**config.mk**
```make
export PLATFORM = ihp-sg13g2
export DESIGN_NAME = psum_binarizer_packer
export DESIGN_NICKNAME = d
export VERILOG_FILES = /design/src/rtl/psum_binarizer_packer.sv
export SDC_FILE = /design/constraint.sdc
export NUM_CORES = 1
export LEC_CHECK = 0
export BUFFER_PORTS_ARGS = -buffer_cell sg13g2_buf_1
export CAP_MARGIN = 40
export CORE_MARGIN = 20
export CORE_UTILIZATION = 50
export CTS_BUF_LIST = sg13g2_buf_8
export CTS_CLUSTER_DIAMETER = 80
export CTS_CLUSTER_SIZE = 5
export DETAILED_ROUTE_END_ITERATION = 8
export PLACE_DENSITY = 0.75
export SKIP_CTS_REPAIR_TIMING = 1
export SLEW_MARGIN = 20
export SYNTH_ARGS = -nofsm -noshare
export SYNTH_HDL_FRONTEND = slang
export SYNTH_SLANG_ARGS = --single-unit
export TNS_END_PERCENT = 20
```
**constraint.sdc**
```tcl
create_clock -name clk -period 1.6 [get_ports clk]
set_clock_uncertainty 0.05 [all_clocks]
set_input_delay 0.32 -clock clk [delete_from_list [all_inputs] [get_ports clk]]
set_output_delay 0.32 -clock clk [all_outputs]
set_load 0.01 [all_outputs]
```
**src/rtl/psum_binarizer_packer.sv**
```systemverilog
// ============================================================================
// Module      : psum_binarizer_packer
// Description : Binarizes signed partial sums against a threshold and packs
//               the bits LSB-first into words for the feature-map buffer.
//               Optional macro BINARIZER_STATS_EN adds a per-frame ones_count.
// Revision    : 1.0 - initial release
// ============================================================================
`default_nettype none

module psum_binarizer_packer #(
    parameter int PSUM_DATA_WIDTH = 12,
    parameter int PACK_WIDTH      = 16,
    parameter int ADDR_WIDTH      = 10,
    parameter int COUNT_WIDTH     = 12
) (
    input  logic                       clk,
    input  logic                       reset,
    input  logic                       start,
    input  logic [COUNT_WIDTH-1:0]     num_values,
    input  logic [ADDR_WIDTH-1:0]      base_addr,
    input  logic [PSUM_DATA_WIDTH-1:0] threshold,
    input  logic [PSUM_DATA_WIDTH-1:0] in_psum,
    input  logic                       in_valid,
    output logic                       in_ready,
    output logic                       wr_valid,
    input  logic                       wr_ready,
    output logic [ADDR_WIDTH-1:0]      wr_addr,
    output logic [PACK_WIDTH-1:0]      wr_data,
    output logic                       wr_last,
    output logic                       busy,
    output logic                       done
`ifdef BINARIZER_STATS_EN
    ,
    output logic [COUNT_WIDTH-1:0]     ones_count
`endif
);

    localparam int IDX_W = (PACK_WIDTH > 1) ? $clog2(PACK_WIDTH) : 1;

    typedef enum logic [1:0] {
        S_IDLE    = 2'd0,
        S_COLLECT = 2'd1,
        S_WRITE   = 2'd2,
        S_DONE    = 2'd3
    } state_t;

    state_t                       r_state;
    state_t                       w_state_next;
    logic [COUNT_WIDTH-1:0]       r_remaining;
    logic [IDX_W-1:0]             r_bit_idx;
    logic [PACK_WIDTH-1:0]        r_pack;
    logic [ADDR_WIDTH-1:0]        r_addr;
    logic [PSUM_DATA_WIDTH-1:0]   r_threshold;

    logic w_accept;
    logic w_bit;
    logic w_word_full;
    logic w_frame_end;
    logic w_wr_fire;

    assign w_accept    = in_valid && (r_state == S_COLLECT);
    assign w_bit       = ($signed(in_psum) >= $signed(r_threshold));
    assign w_word_full = (r_bit_idx == IDX_W'(PACK_WIDTH - 1));
    assign w_frame_end = (r_remaining == COUNT_WIDTH'(1));
    assign w_wr_fire   = (r_state == S_WRITE) && wr_ready;

    assign wr_addr = r_addr;
    assign wr_data = r_pack;

    always_comb begin
        w_state_next = r_state;
        in_ready     = 1'b0;
        wr_valid     = 1'b0;
        wr_last      = 1'b0;
        busy         = (r_state != S_IDLE);
        done         = 1'b0;
        case (r_state)
            S_IDLE: begin
                if (start) begin
                    w_state_next = (num_values == '0) ? S_DONE : S_COLLECT;
                end
            end
            S_COLLECT: begin
                in_ready = 1'b1;
                if (w_accept && (w_word_full || w_frame_end)) begin
                    w_state_next = S_WRITE;
                end
            end
            S_WRITE: begin
                wr_valid = 1'b1;
                wr_last  = (r_remaining == '0);
                if (w_wr_fire) begin
                    w_state_next = (r_remaining == '0) ? S_DONE : S_COLLECT;
                end
            end
            S_DONE: begin
                done         = 1'b1;
                w_state_next = S_IDLE;
            end
            default: w_state_next = S_IDLE;
        endcase
    end

    always_ff @(posedge clk) begin
        if (reset) begin
            r_state     <= S_IDLE;
            r_remaining <= '0;
            r_bit_idx   <= '0;
            r_pack      <= '0;
            r_addr      <= '0;
            r_threshold <= '0;
        end else begin
            r_state <= w_state_next;
            case (r_state)
                S_IDLE: begin
                    // Frame parameters are captured once; later changes are ignored
                    if (start) begin
                        r_remaining <= num_values;
                        r_addr      <= base_addr;
                        r_threshold <= threshold;
                        r_pack      <= '0;
                        r_bit_idx   <= '0;
                    end
                end
                S_COLLECT: begin
                    if (w_accept) begin
                        r_pack[r_bit_idx] <= w_bit;
                        r_bit_idx         <= w_word_full ? '0 : r_bit_idx + IDX_W'(1);
                        r_remaining       <= r_remaining - COUNT_WIDTH'(1);
                    end
                end
                S_WRITE: begin
                    if (w_wr_fire) begin
                        r_addr    <= r_addr + ADDR_WIDTH'(1);
                        r_pack    <= '0;
                        r_bit_idx <= '0;
                    end
                end
                default: ;
            endcase
        end
    end

`ifdef BINARIZER_STATS_EN
    logic [COUNT_WIDTH-1:0] r_ones;

    always_ff @(posedge clk) begin
        if (reset) begin
            r_ones <= '0;
        end else if ((r_state == S_IDLE) && start) begin
            r_ones <= '0;
        end else if (w_accept && w_bit) begin
            r_ones <= r_ones + COUNT_WIDTH'(1);
        end
    end

    assign ones_count = r_ones;
`endif

endmodule

`default_nettype wire
```
**ihp-sg13g2_excerpts/config.mk**
```make
# Some lines of ihp-sg13g2/config.mk
# The design's config.mk overrides what is set with ?=.
export DONT_USE_CELLS += \
sg13g2_lgcp_1 \
sg13g2_sighold \
sg13g2_slgcp_1 \
sg13g2_dfrbp_2
export IO_PLACER_V ?= Metal2
export IO_PLACER_H ?= Metal3
export CORE_MARGIN ?= 17.5
export PLACE_DENSITY ?= 0.65
export MIN_ROUTING_LAYER    ?= Metal2
export MAX_ROUTING_LAYER    ?= Metal5
```
**ihp-sg13g2_excerpts/tech.lef**
```lef
# Some lines of ihp-sg13g2/lef/sg13g2_tech.lef
LAYER Metal1
  TYPE ROUTING ;
  DIRECTION HORIZONTAL ;
  PITCH 0.42 ;
  WIDTH 0.16 ;
END Metal1
LAYER Metal2
  TYPE ROUTING ;
  DIRECTION VERTICAL ;
  PITCH 0.48 ;
  WIDTH 0.20 ;
END Metal2
LAYER Metal3
  TYPE ROUTING ;
  DIRECTION HORIZONTAL ;
  PITCH 0.42 ;
  WIDTH 0.20 ;
END Metal3
LAYER Metal4
  TYPE ROUTING ;
  DIRECTION VERTICAL ;
  PITCH 0.48 ;
  WIDTH 0.20 ;
END Metal4
LAYER Metal5
  TYPE ROUTING ;
  DIRECTION HORIZONTAL ;
  PITCH 0.42 ;
  WIDTH 0.20 ;
END Metal5
# Some lines of ihp-sg13g2/lef/sg13g2_stdcell.lef
SITE CoreSite
  CLASS CORE ;
  SIZE 0.48 BY 3.78 ;
END CoreSite
```
**ihp-sg13g2_excerpts/setRC.tcl**
```tcl
# Some lines of ihp-sg13g2/setRC.tcl
# kohm/um and pF/um, for estimates until the routed wires are extracted.
set_layer_rc -layer Metal2 -resistance 2.53519E-03 -capacitance 1.69121E-04
set_layer_rc -layer Metal3 -resistance 1.54329E-03 -capacitance 1.82832E-04
set_layer_rc -layer Metal4 -resistance 6.31424E-04 -capacitance 1.66454E-04
set_layer_rc -layer Metal5 -resistance 6.84051E-04 -capacitance 8.57431E-05
set_wire_rc -signal -resistance 2.07259E-03 -capacitance 1.73072E-04
set_wire_rc -clock -resistance 2.48603E-03 -capacitance 1.44812E-04
```
**ihp-sg13g2_excerpts/cells.lib**
```liberty
/* Excerpt of the cell library that the flow read, with its values unchanged. Cells: for some kinds
   of gate, the type with the most instances after synthesis (run 1). It also covers part of the
   worst setup path after layout (run 1). Some of that path's arcs have their delay table, in full.
   Other cells, attributes and tables are omitted. */
/* ihp-sg13g2/lib/sg13g2_stdcell_typ_1p20V_25C.lib */
library (sg13g2_stdcell_typ_1p20V_25C) {
  delay_model : table_lookup;
  capacitive_load_unit (1,pf);
  leakage_power_unit : "1pW";
  time_unit : "1ns";
  voltage_unit : "1V";
  nom_temperature : 25;
  nom_voltage : 1.2;
  operating_conditions (sg13g2_stdcell_typ_1p20V_25C) {
    process : 1;
    temperature : 25;
    voltage : 1.2;
  }
  lu_table_template (TIMING_DELAY_7x7ds1) {
    variable_1 : input_net_transition;
    variable_2 : total_output_net_capacitance;
  }
  cell (sg13g2_a21oi_1) {
    area : 9.072;
    cell_leakage_power : 114.477;
    pin (Y) {
      direction : "output";
      function : "!((A1*A2)+B1)";
    }
    pin (A1) {
      direction : "input";
      capacitance : 0.00301392;
      rise_capacitance : 0.00298592;
      fall_capacitance : 0.00304192;
    }
    pin (A2) {
      direction : "input";
      capacitance : 0.00304949;
      rise_capacitance : 0.00309582;
      fall_capacitance : 0.00300316;
    }
    pin (B1) {
      direction : "input";
      capacitance : 0.00287829;
      rise_capacitance : 0.0029488;
      fall_capacitance : 0.00280779;
    }
  }
  cell (sg13g2_dfrbpq_1) {
    area : 48.9888;
    cell_leakage_power : 510.516;
    pin (Q) {
      direction : "output";
      function : "IQ";
      timing () {
        related_pin : "CLK";
        timing_sense : non_unate;
        timing_type : rising_edge;
        cell_fall (TIMING_DELAY_7x7ds1) {
          index_1 ("0.0186, 0.0966, 0.174, 0.3294, 0.6408, 1.263, 2.5074");
          index_2 ("0.001, 0.0234, 0.039, 0.0648, 0.108, 0.18, 0.3");
          values ( \
            "0.154285, 0.209118, 0.243731, 0.300859, 0.396453, 0.555453, 0.820278", \
            "0.191894, 0.246853, 0.281603, 0.338701, 0.434144, 0.593605, 0.857955", \
            "0.217177, 0.272107, 0.306819, 0.363899, 0.459339, 0.618299, 0.883161", \
            "0.253708, 0.308658, 0.343414, 0.400468, 0.495945, 0.654813, 0.919667", \
            "0.304544, 0.359502, 0.394272, 0.451322, 0.546755, 0.705678, 0.97054", \
            "0.373717, 0.428682, 0.463415, 0.520528, 0.615938, 0.774976, 1.03977", \
            "0.460282, 0.51517, 0.549932, 0.607023, 0.702482, 0.861511, 1.12629" \
          );
        }
      }
    }
    pin (CLK) {
      direction : "input";
      capacitance : 0.00276968;
      rise_capacitance : 0.00296935;
      fall_capacitance : 0.00253673;
    }
    pin (D) {
      direction : "input";
      capacitance : 0.00141962;
      rise_capacitance : 0.00140953;
      fall_capacitance : 0.00142972;
    }
    pin (RESET_B) {
      direction : "input";
      capacitance : 0.00508666;
      rise_capacitance : 0.00509659;
      fall_capacitance : 0.00507838;
    }
    ff (IQ,IQN) {
      clear : "RESET_B'";
      clocked_on : "CLK";
      next_state : "D";
    }
  }
  cell (sg13g2_nand2_1) {
    area : 7.2576;
    cell_leakage_power : 81.2456;
    pin (Y) {
      direction : "output";
      function : "!(A*B)";
    }
    pin (A) {
      direction : "input";
      capacitance : 0.00288593;
      rise_capacitance : 0.00292764;
      fall_capacitance : 0.00284422;
    }
    pin (B) {
      direction : "input";
      capacitance : 0.00297812;
      rise_capacitance : 0.00309603;
      fall_capacitance : 0.0028602;
    }
  }
  cell (sg13g2_nand2_2) {
    area : 10.8864;
    pin (Y) {
      direction : "output";
      function : "!(A*B)";
      timing () {
        related_pin : "A";
        timing_sense : negative_unate;
        timing_type : combinational;
        cell_fall (TIMING_DELAY_7x7ds1) {
          index_1 ("0.0186, 0.0966, 0.174, 0.3294, 0.6408, 1.263, 2.5074");
          index_2 ("0.001, 0.0468, 0.078, 0.1296, 0.216, 0.36, 0.6");
          values ( \
            "0.027759, 0.128487, 0.194985, 0.3049, 0.488909, 0.795165, 1.30555", \
            "0.0486642, 0.169885, 0.237191, 0.347275, 0.531201, 0.837848, 1.34838", \
            "0.0604594, 0.205843, 0.277278, 0.388975, 0.572965, 0.879277, 1.39052", \
            "0.0763355, 0.262417, 0.345925, 0.467489, 0.655471, 0.962134, 1.4726", \
            "0.099341, 0.346731, 0.452737, 0.598365, 0.809961, 1.12933, 1.64114", \
            "0.131764, 0.467953, 0.607116, 0.796369, 1.05556, 1.42464, 1.97195", \
            "0.178595, 0.631576, 0.82412, 1.07624, 1.41814, 1.88283, 2.53313" \
          );
        }
      }
    }
    pin (A) {
      direction : "input";
      capacitance : 0.00559162;
      rise_capacitance : 0.00568422;
      fall_capacitance : 0.00549903;
    }
    pin (B) {
      direction : "input";
      capacitance : 0.00571313;
      rise_capacitance : 0.00595231;
      fall_capacitance : 0.00547395;
    }
  }
  cell (sg13g2_nor4_2) {
    area : 21.7728;
    pin (Y) {
      direction : "output";
      function : "!(A+B+C+D)";
      timing () {
        related_pin : "C";
        timing_sense : negative_unate;
        timing_type : combinational;
        cell_rise (TIMING_DELAY_7x7ds1) {
          index_1 ("0.0186, 0.0966, 0.174, 0.3294, 0.6408, 1.263, 2.5074");
          index_2 ("0.001, 0.0468, 0.078, 0.1296, 0.216, 0.36, 0.6");
          values ( \
            "0.0914896, 0.366506, 0.550948, 0.855455, 1.36546, 2.2153, 3.6316", \
            "0.115165, 0.392629, 0.577629, 0.883228, 1.39341, 2.24354, 3.6603", \
            "0.13108, 0.416917, 0.602156, 0.908036, 1.41844, 2.26848, 3.6865", \
            "0.153907, 0.466131, 0.653109, 0.959166, 1.47017, 2.32141, 3.73868", \
            "0.184139, 0.555214, 0.753106, 1.06475, 1.57717, 2.42881, 3.84633", \
            "0.230443, 0.693614, 0.92144, 1.25852, 1.78741, 2.64101, 4.05772", \
            "0.308915, 0.898428, 1.17894, 1.57503, 2.16212, 3.05847, 4.48963" \
          );
        }
      }
    }
    pin (A) {
      direction : "input";
      capacitance : 0.00575888;
      rise_capacitance : 0.00569235;
      fall_capacitance : 0.0058254;
    }
    pin (B) {
      direction : "input";
      capacitance : 0.00571716;
      rise_capacitance : 0.00569981;
      fall_capacitance : 0.0057345;
    }
    pin (C) {
      direction : "input";
      capacitance : 0.00567206;
      rise_capacitance : 0.00570015;
      fall_capacitance : 0.00564397;
    }
    pin (D) {
      direction : "input";
      capacitance : 0.00553397;
      rise_capacitance : 0.00571868;
      fall_capacitance : 0.00534926;
    }
  }
}
```
* Word level (Yosys, flattened, before mapping)
Cells that the tools add are included.
Storage, ports and cells: bits in registers 56
Operators by class: equality and inequality tests 9, reduce and logical (&&, ||, !) cells 17, add/subtract/negate cells 3, multiplexer cells 28, order comparisons 3
Operator list (number):
- 16-bit two-way mux | 3
- 16-bit one-hot mux with 3 select lines | 1
- 12-bit logical NOT | 2
- 12-bit two-way mux | 2
- 12-bit one-hot mux with 2 select lines | 1
- 10-bit two-way mux | 2
- 10-bit one-hot mux with 2 select lines | 1
- 16-bit bitwise mux | 1
- 4-bit two-way mux | 4
- 12-bit by 1-bit equality test with 1-bit output (second input constant) | 1
- 12-bit greater-or-equal comparator | 1
- 4-bit one-hot mux with 3 select lines | 1
- 12-bit by 1-bit subtractor with 12-bit output (second input constant) | 1
- 10-bit by 1-bit adder with 10-bit output (second input constant) | 1
- 2-bit two-way mux | 5
- 3-bit AND reduction | 3
- 2-bit one-hot mux with 4 select lines | 1
- 2-bit inequality test (second input constant) | 3
- 2-bit nonzero test | 3
- 4-bit by 5-bit less-than comparator with 1-bit output (second input constant) | 1
- 1-bit two-way mux | 5
- 4-bit by 1-bit adder with 4-bit output (second input constant) | 1
- 1-bit demux with 4-bit select | 1
- 2-bit equality test (second input constant) | 2
- 10 further kinds | 13

* Depth between registers and ports, before layout
Gate-level depths: netlist (run 1).
depth after elaboration 7, depth in mapped cells 8, depth with buffers taken out 8

* Worst setup path after synthesis (run 1)
Ideal clock, no wire load.
path type register -> register, start point reg r_addr[1] (netlist: wr_addr[1]), end point reg r_addr[9] (netlist: wr_addr[9]), data required time 1.411 ns, stages on the path, launching flop included 7, buffers on the path 0, slack 0.398 ns, setup time 0.139 ns, data arrival time 1.013 ns, path through dfrbpq_1 > and4_1 > and3_1 > and3_1 > a21o_1 > a21oi_1 > nor4_1
Between the ends: cells in the longest elaborated chain, start to end 3
Ends and longest elaborated chain:
- start, declared | line 52 | logic [ADDR_WIDTH-1:0] r_addr;
- start signal, assigned | line 119 | r_addr <= base_addr;
- start signal, assigned | line 134 | r_addr <= r_addr + ADDR_WIDTH'(1);
- 10-bit by 1-bit adder with 10-bit output | line 134
- 10-bit two-way mux | line 133 | if (w_wr_fire) begin
- 10-bit one-hot mux with 2 select lines | line 114 | case (r_state)
No other way between the ends. The select of a mux whose other input is x is not followed. A chain may end at the register's enable or synchronous reset.

* Worst setup path after layout (run 1)
start point reg r_remaining[2], end point out wr_last
Between the ends: cells in the longest elaborated chain, start to end 2
Ends and longest elaborated chain:
- start, declared | line 49 | logic [COUNT_WIDTH-1:0] r_remaining;
- start signal, assigned | line 118 | r_remaining <= num_values;
- start signal, assigned | line 129 | r_remaining <= r_remaining - COUNT_WIDTH'(1);
- 12-bit logical NOT | line 91 | wr_last = (r_remaining == '0);
- 1-bit two-way mux | line 77 | case (r_state)
- end, declared | line 29 | output logic wr_last,
No other way between the ends.

* The excerpt's cells in the synthesized netlist (run 1)
Cells by type:
- dfrbpq_1 | number 56, area 2743.4 um2
- a21oi_1 | number 51, area 462.7 um2
- nand2_1 | number 44, area 319.3 um2
- nor4_2 | number 1, area 21.8 um2
- nand2_2 | number 1, area 10.9 um2
- other types (27) | number 256, area 2428.6 um2
- all cells | number 409, area 5986.6 um2

* Worst setup path after layout (run 1), arc by arc
Loads are pin plus wire capacitance. Wire resistance can move a delay away from a plain table lookup.
Start of the path: path type register -> output, clock arrival at the launching flip-flop 0.1709 ns
Arcs:
- dfrbpq_1 | timing arc CLK->Q, edge in and out rise->fall, input wire delay 0.0000 ns, slew at the input 0.0311 ns, load capacitance 0.0172 pF, arc delay 0.1998 ns
- or3_1 | timing arc A->X, edge in and out fall->fall, input wire delay 0.0003 ns, slew at the input 0.0607 ns, load capacitance 0.0160 pF, arc delay 0.1977 ns
- nor4_2 | timing arc C->Y, edge in and out fall->rise, input wire delay 0.0001 ns, slew at the input 0.0738 ns, load capacitance 0.0199 pF, arc delay 0.2226 ns
- nand2_2 | timing arc A->Y, edge in and out rise->fall, input wire delay 0.0002 ns, slew at the input 0.2215 ns, load capacitance 0.0136 pF, arc delay 0.1086 ns
- nor2_1 | timing arc B->Y, edge in and out fall->rise, input wire delay 0.0003 ns, slew at the input 0.0813 ns, load capacitance 0.0055 pF, arc delay 0.0826 ns
- buf_1 | timing arc A->X, edge in and out rise->rise, input wire delay 0.0001 ns, slew at the input 0.0722 ns, load capacitance 0.0150 pF, arc delay 0.1139 ns
End of the path: data arrival time 1.0972 ns, data required time 1.2300 ns, slack 0.1328 ns

==> flow_summary.yaml, run 1 <==
outcome:
  status: "finished clean"
synthesis:
  synthMuxAreaShare_pct: 2.12
  synth_xor_area_share_pct: 0.485
  synth_seq_cells: 56
  synth_comb_area_leader: "simple AND/OR/NAND/NOR gates"
  synthSimpleGateAreaFrac_pct: 24.1
  ys_types: 32
  yosys_warnings: 1
  yosys-top-cells-area: "dfrbpq_1, a21oi_1, o21ai_1"
  synth_top_area_share_pct: 45.8
  synth_top_cell_by_area: "dfrbpq_1"
  ys_seq_area_share_pct: 45.8
  syn_inst: 409
  netlist_area_mm2: 0.00599
  synth_compound_gate_area_share_pct: 21.9
  postSynthAreaPerCell_um2: 14.6
run:
  maxCapViolCount: 0
power_and_ir_drop:
  p_per_area_mw_per_mm2: 478
  p_leak_nw: 292
  finalPower_mw: 3.47
  peakVddDrop_mv: 4.24
global_routing:
  grt_pass1_wl_um: 20500
  grt_remaining_overflow: 0
  grt_usage_pct: 7.98
  grt_max_degree: 9
  grt_antenna_before_repair: 0
  grt_pass1_vias: 3273
sta:
  finalHoldViolations: 0
  worstMarginPinSlew_ns: 0.364
  setup_viol_count_final: 0
  max_freq_ghz: 0.682
  rsz0062_at_grt: "false"
  fin_setup_tns_ns: 0
  period_minus_slack_ns: 1.47
  layout_worst_path_cycle_share_pct: 91.7
  slew_headroom_pct: 85.5
  fanout_violations: 0
  final_max_slew_viol_count: 0
critical_path:
  cp_data_arrival_time_ns: 1.10
  worst-path-buf-inv: 1
  cp_max_fo: 4
  timing.rr.start: "r_state[1]$_SDFFE_PP0P_"
  worstPathCellList: "or3_1 -> nor4_2 -> nand2_2 -> nor2_1 -> buf_1"
  rr_endpoint: "wr_data[14]$_SDFFE_PP0P_"
  r2r_setup_slack_ns: 0.15
  startpoint: "r_remaining[2]$_SDFFE_PP0P_"
  required_ns: 1.23
  slowest_delay_ns: 0.22
  crit_path_end_kind: "primary output"
  crit_type: "register to primary output"
  cp-start-kind: "register"
  cpMaxStageDelayCell: "nor4_2"
  path_delay_family: "simple AND/OR/NAND/NOR gates"
  r2r_cells: 8
  cp.depth: 5
worst_hold_path:
  worstHoldEndpoint: "wr_data[15]$_SDFFE_PP0P_"
  hold_depth: 2
  worstHoldPathType: "register to register"
  hp-start: "wr_data[15]$_SDFFE_PP0P_"
cts:
  cts_buffers: 9
  clk_latency_ns: 0.17
  cts_max_level: 3
  root_buffer: "buf_8"
  cts_max_path_buffers: 2
  clock-sinks: 56
  clkTransAtPathRegs_ns: 0.03
  cts_tree: "built"
cells_and_area:
  area_growth_pct: 21.3
  drive_gt1_share_pct: 3.92
  antennaDiodeCount: 0
  fin_area_mm2: 0.00726
  nets: 614
  fill_cells: 640
die:
  core_mm2: 0.0115
  rows: 28
  dieArea_mm2: 0.0223
  die_w_um: 149
  start_util_pct: 51.9
  die_h_um: 149
  tap_cells: 0
  pin_count: 82
detailed_routing:
  ant_nets: 0
  routed_wl_um: 12900
  drtPass1Iterations: 4
  avgRoutedWirePerCell_um: 22.9
  dr_total_vias: 3274
  drc: 0
  vias_per_cell: 5.84
  drtIter0Drc: 212
placed_design:
  routabilityCongestion: 0.527
  portBuffers: 81
  dp_hpwl_um: 10500
  place_area_mm2: 0.00703
-- cell usage in the layout (no fill, tap or decap), types with 11 or more instances in the layout --
master and n:
or2_1 16, o21ai_1 39, tiehi 56, a21oi_1 51, nor3_1 12, nand2_1 43
nor2_1 26, inv_1 24, dfrbpq_1 56, nor2b_1 11, a22oi_1 24, buf_1 107
nand2b_1 13, nand3_1 14
-- per-stage QoR --
| stage | hold WS (ns) | utilization (%) | std cells | setup WS [ns] |
|---|---|---|---|---|
| 2_1_floorplan | 0.226 | - | 464 | 0.398 |
| 3_3_place_gp | 0.222 | 61.0 | 552 | 0.184 |
| 3_5_place_dp | 0.237 | 61.0 | 552 | 0.155 |
| 4_1_cts | 0.246 | 62.8 | 561 | 0.00477 |
| 5_1_grt | 0.247 | 63.0 | 561 | 0.0191 |
| 6_report | 0.240 | 63.0 | 561 | 0.133 |
-- worst min-delay path: cells and delay by family (launching register included) --
| family | cells | cell delay (ns) |
|---|---|---|
| AOI/OAI and AO/OA | 1 | 0.04 |
| DFF | 1 | 0.18 |
| and+or+nand+nor | 1 | 0.03 |
-- power by group --
group	switching, mW	internal, mW
Combinational	0.374	0.238
Clock	0.326	0.414
Sequential	0.0646	2.05
Total	0.765	2.70
-- state kept, by name, summed over array words and instances (netlist names) --
| register | flops |
|---|---|
| r_bit_idx | 4 |
| r_state | 2 |
| wr_data | 16 |
| r_threshold | 12 |
| r_remaining | 12 |
| wr_addr | 10 |
-- cell usage after synthesis (all sizes together) --
| master | instances |
|---|---|
| tiehi | 1 |
| dfrbpq | 56 |
| and4 | 1 |
| a21oi | 51 |
| and2 | 4 |
| buf | 22 |
| nand2b | 15 |
| a21o | 7 |
| nand4 | 6 |
| nor2 | 26 |
| nand3b | 1 |
| nor3 | 14 |
| or3 | 1 |
| a221oi | 10 |
| xnor2 | 1 |
| nand3 | 14 |
| o21ai | 39 |
| inv | 26 |
| or2 | 16 |
| a22oi | 24 |
| nor2b | 11 |
| xor2 | 1 |
| nand2 | 45 |
| and3 | 3 |
| mux2 | 7 |
| nor4 | 7 |
-- logic make-up (layout without fill, tap and decap cells) --
family | count (synthesis) | in the layout
flip-flops | 56 | 56
XOR/XNOR | 2 | 2
multiplexers | 7 | 7
buffers and inverters | 48 | 145
AND/OR/NAND/NOR | 164 | 164
AO/OA/AOI/OAI | 131 | 131
other | 1 | 56
-- worst max path at each step --
| stage | to | slack [ns] |
|---|---|---|
| after global placement | wr_data[13]$_SDFFE_PP0P_ | 0.18 |
| after global routing | wr_last | 0.02 |
| after floorplan | wr_addr[9]$_SDFFE_PP0P_ | 0.40 |
| after detailed placement | wr_data[15]$_SDFFE_PP0P_ | 0.16 |
| after CTS | wr_last | 0.005 |
| final | wr_last | 0.13 |
-- metal layers --
metal,vias to the layer above,global-route usage (%),wire length (um)
Metal5,-,0,48
Metal4,6,0,372
Metal3,74,12.3,5500
Metal2,1448,20.6,6950
Metal1,1746,-,-
-- layout make-up --
cell class | count | area, um^2 | area share (%)
Sequential cell | 56 | 2740 | 37.8
Multi-Input combinational cell | 304 | 2930 | 40.3
Timing Repair Buffer | 110 | 818 | 11.3
Tie cell | 56 | 406 | 5.60
Clock buffer | 9 | 212 | 2.92
Inverter | 26 | 152 | 2.10
(Power assumes the default switching activity.)
==> run 2, diff against run 1 <==
- CORE_UTILIZATION: 50 -> 56
- PLACE_DENSITY: 0.75 -> 0.83
==> flow_summary.yaml, run 2 (synthesized netlist as in run 1, its figures left out) <==
critical_path:
  cp_max_fo: 4
  endpoint: "wr_last"
  cp-start-kind: "register"
  crit_path_end_kind: "primary output"
  startpoint: "r_remaining[2]$_SDFFE_PP0P_"
  r2r_setup_slack_ns: 0.22
  crit_type: "register to primary output"
  rr_endpoint: "wr_addr[9]$_SDFFE_PP0P_"
  timing.rr.start: "wr_addr[1]$_SDFFE_PP0P_"
  r2r_cells: 6
  required_ns: 1.23
  cp_data_arrival_time_ns: 1.09
cells_and_area:
  mostFrequentLayoutCells: "buf_1, dfrbpq_1, tiehi"
  post-route-util_pct: 71.7
  area_growth_pct: 21.5
  largest_register_ffs: 16
  nets: 617
  antennaDiodeCount: 0
  drive_gt1_share_pct: 3.55
  stdcell_count: 564
  layout_commonest_cell: "buf_1"
sta:
  fanout_violations: 0
  layout_worst_path_cycle_share_pct: 91.3
  setup_viol_count_final: 0
  finalHoldViolations: 0
  worstMarginPinSlew_ns: 0.303
  rsz0062_at_grt: "false"
  slew_headroom_pct: 87.9
  fin_setup_tns_ns: 0
  period_minus_slack_ns: 1.46
  final.setup.worst_slack_ns: 0.139
  max_freq_ghz: 0.684
  whs_ns: 0.242
  final_max_slew_viol_count: 0
detailed_routing:
  ant_nets: 0
  vias_per_cell: 5.85
  drtIter0Drc: 368
  drc: 0
  drtPass1Iterations: 4
  dr_total_vias: 3299
  avgRoutedWirePerCell_um: 22.2
  routed_wl_um: 12500
global_routing:
  grt_pass1_wl_um: 20000
  grt_max_degree: 9
  grt_pass1_vias: 3179
  grt_antenna_before_repair: 0
  grt_usage_pct: 8.55
  grt_remaining_overflow: 0
power_and_ir_drop:
  p_per_area_mw_per_mm2: 475
  p_leak_nw: 212
  peakVddDrop_mv: 6.08
cts:
  clkTransAtPathRegs_ns: 0.03
  root_buffer: "buf_8"
  clk_latency_ns: 0.17
  cts_tree: "built"
  cts_buffers: 9
  cts_max_level: 3
  clock-sinks: 56
  cts_max_path_buffers: 2
die:
  start_util_pct: 59.0
  die_h_um: 143
  die_w_um: 143
  tap_cells: 0
  dieArea_mm2: 0.0206
  pin_count: 82
  core_mm2: 0.0101
  rows: 26
placed_design:
  dp.cells: 555
  dp_worst_setup_slack_ns: 0.160
  dp_hpwl_um: 10200
  routabilityCongestion: 0.508
  portBuffers: 81
outcome:
  status: "finished clean"
worst_hold_path:
  worstHoldPathType: "register to register"
run:
  maxCapViolCount: 0
[run 2: cell types whose count changed in the layout (fill, tap and decap cells not counted)]
| cell | previous run | this run |
|---|---|---|
| buf_1 | 107 | 111 |
| nand2b_2 | 2 | 1 |
| buf_2 | 2 | 1 |
| nand2b_1 | 13 | 14 |
[run 2: through the flow]
step / power [mW] / cell area (um^2)
4_1_cts: 3.47 / 7260
3_5_place_dp: 2.72 / 7050
6_report: 3.46 / 7280
3_3_place_gp: 2.71 / 7050
2_1_floorplan: 2.53 / 6390
5_1_grt: 3.61 / 7280
[run 2: how the worst min path moves through the flow]
stage | start | endpoint | slack (ns) | cells after the start
4_1_cts | r_threshold[0]$_SDFFE_PP0P_ | r_threshold[0]$_SDFFE_PP0P_ | 0.24 | 2
6_report | r_threshold[0]$_SDFFE_PP0P_ | r_threshold[0]$_SDFFE_PP0P_ | 0.24 | 2
2_1_floorplan | r_threshold[0]$_SDFFE_PP0P_ | r_threshold[0]$_SDFFE_PP0P_ | 0.23 | 2
3_3_place_gp | r_threshold[0]$_SDFFE_PP0P_ | r_threshold[0]$_SDFFE_PP0P_ | 0.23 | 2
3_5_place_dp | r_threshold[0]$_SDFFE_PP0P_ | r_threshold[0]$_SDFFE_PP0P_ | 0.24 | 2
5_1_grt | threshold[9] | r_threshold[9]$_SDFFE_PP0P_ | 0.24 | 3
[run 2: critical path, stage by stage (launching register included)]
cell and delay [ns]:
dfrbpq_1 0.20, or3_1 0.20, nor4_2 0.22, nand2_2 0.11, nor2_1 0.07, buf_1 0.12
[run 2: area by class of cell]
class                      count  area, um^2
clock buffer                   9         212
fill                         488        2870
inverter                      26         152
multi-input combinational    304        2920
sequential                    56        2740
tie                           56         406
timing repair buffer         113         838
[run 2: per-layer routing]
metal   share of wire [%]  global-route usage (%)  up-vias  wire, um
Metal5                  0                       0        -         0
Metal4                4.2                       0        0       526
Metal1                  -                       -     1749         -
Metal3                 40                    12.1      104      4980
Metal2                 56                    23.4     1446      7020
[run 2: power breakdown]
group | total, mW | internal [mW] | switching [mW]
combinational | 0.607 | 0.237 | 0.370
sequential | 2.12 | 2.05 | 0.0663
clock | 0.733 | 0.414 | 0.319
==> run 3, diff against run 2 <==
- CORE_UTILIZATION: 56 -> 51
- PLACE_DENSITY: 0.83 -> 0.8
- clock period: 1.6 -> 1.3 ns (I/O delays scaled with it)
==> flow_summary.yaml, run 3 (synthesized netlist as in run 1, its figures left out) <==
placed_design:
  dp_worst_setup_slack_ns: -0.0165
  portBuffers: 81
  place_area_mm2: 0.00719
  dp_hpwl_um: 10900
  routabilityCongestion: 0.537
die:
  die_w_um: 148
  dieArea_mm2: 0.0220
  start_util_pct: 54.3
  die_h_um: 148
  tap_cells: 0
  core_mm2: 0.0110
  pin_count: 82
  rows: 27
critical_path:
  required_ns: 0.99
  crit_path_end_kind: "primary output"
  cpMaxStageDelayCell: "dfrbpq_1"
  worstPathCellList: "or3_1 -> nor4_2 -> nand2_2 -> nor2_2 -> buf_2"
  cp_data_arrival_time_ns: 1.01
  cp-start-kind: "register"
  cp_max_fo: 4
  slowest_delay_ns: 0.20
  crit_type: "register to primary output"
  path_delay_family: "simple AND/OR/NAND/NOR gates"
  worst-path-buf-inv: 1
cts:
  clkTransAtPathRegs_ns: 0.03
  cts_buffers: 9
  cts_tree: "built"
  cts_max_path_buffers: 2
  cts_max_level: 3
  root_buffer: "buf_8"
  clk_latency_ns: 0.17
  clock-sinks: 56
detailed_routing:
  drc: 0
  drtIter0Drc: 228
  dr_total_vias: 3394
  wl_metal3_um: 5560
  vias_per_cell: 5.74
  metal2_length_um: 7400
  routed_wl_um: 13500
  metal4_length_um: 582
  drtPass1Iterations: 4
  ant_nets: 0
  avgRoutedWirePerCell_um: 22.9
global_routing:
  grt_usage_pct: 8.22
  grt_pass1_wl_um: 20600
  grt_pass1_vias: 3260
  grt_max_degree: 9
  grt_antenna_before_repair: 0
  grt_remaining_overflow: 0
cells_and_area:
  drive_gt1_share_pct: 8.80
  fin_area_mm2: 0.00758
  nets: 644
  area_growth_pct: 26.5
  antennaDiodeCount: 0
  fill_cells: 565
  mostFrequentLayoutCells: "buf_1, tiehi, dfrbpq_1"
  layout_commonest_cell: "buf_1"
  post-route-util_pct: 68.7
  largest_register_ffs: 16
outcome:
  status: "finished with violations"
  violations: "setup timing"
worst_hold_path:
  worstHoldPathType: "primary input to register"
run:
  maxCapViolCount: 0
sta:
  fanout_violations: 0
  final.setup.worst_slack_ns: -0.0194
  setup_viol_count_final: 1
  period_minus_slack_ns: 1.32
  rsz0062_at_grt: "true"
  finalHoldViolations: 0
  max_freq_ghz: 0.758
  layout_worst_path_cycle_share_pct: 101
  final_max_slew_viol_count: 0
  slew_headroom_pct: 90.8
  worstMarginPinSlew_ns: 0.232
power_and_ir_drop:
  p_leak_nw: 250
  peakVddDrop_mv: 7.98
  p_per_area_mw_per_mm2: 576
run 3: cell count changes in the layout (fill, tap and decap cells not counted), moves of 3 or more:
cell	before	now
buf_2	1	15
a21oi_2	0	4
buf_1	111	121
a21oi_1	51	47
dfrbpq_1	56	51
dfrbpq_2	0	5
buf_4	0	3
run 3: final cells by class:
cell class	instances	area [um^2]	area share, %
multi-input combinational	304	2970	39.2
sequential	56	2750	36.3
timing repair buffer	140	1080	14.3
tie	56	406	5.36
clock buffer	9	212	2.80
inverter	26	154	2.04
run 3: path summary, 6_finish.rpt:
kind / cells after the start / slack (ns) / endpoint / startpoint
worst min-delay path: 3 / 0.20 / r_threshold[10]$_SDFFE_PP0P_ / threshold[10]
worst min register to register: 2 / 0.25 / r_threshold[3]$_SDFFE_PP0P_ / r_threshold[3]$_SDFFE_PP0P_
worst max register to register: 7 / 0.04 / wr_data[5]$_SDFFE_PP0P_ / r_state[0]$_SDFFE_PP0P_
worst max-delay path: 5 / -0.02 / wr_last / r_remaining[2]$_SDFFE_PP0P_
run 3: report_power, final:
part	internal (mW)	switching, mW
sequential	2.53	0.0804
combinational	0.352	0.498
clock	0.510	0.393
total	3.39	0.972
run 3: stage by stage:
stage | hold slack [ns] | cells | setup TNS [ns] | power [mW]
2_1_floorplan | 0.226 | 464 | 0 | 3.12
3_3_place_gp | 0.231 | 572 | 0 | 3.37
3_5_place_dp | 0.240 | 572 | -0.0639 | 3.40
4_1_cts | 0.188 | 581 | -0.173 | 4.31
5_1_grt | 0.187 | 591 | -0.146 | 4.56
6_report | 0.200 | 591 | -0.0194 | 4.36
run 3: worst register-to-register path, stage by stage (launching register included):
cell and delay (ns):
dfrbpq_2 0.21, mux2_2 0.18, a22oi_1 0.13, buf_2 0.12
nor3_2 0.16, a22oi_1 0.11, or2_1 0.13, a21oi_1 0.06
run 3: metal layers:
layer | vias to the layer above | global-route usage [%] | part of all wire (%)
Metal5 | - | 0 | 0
Metal4 | 0 | 0 | 4.3
Metal3 | 121 | 12.0 | 41
Metal2 | 1477 | 22.2 | 55
Metal1 | 1796 | - | -
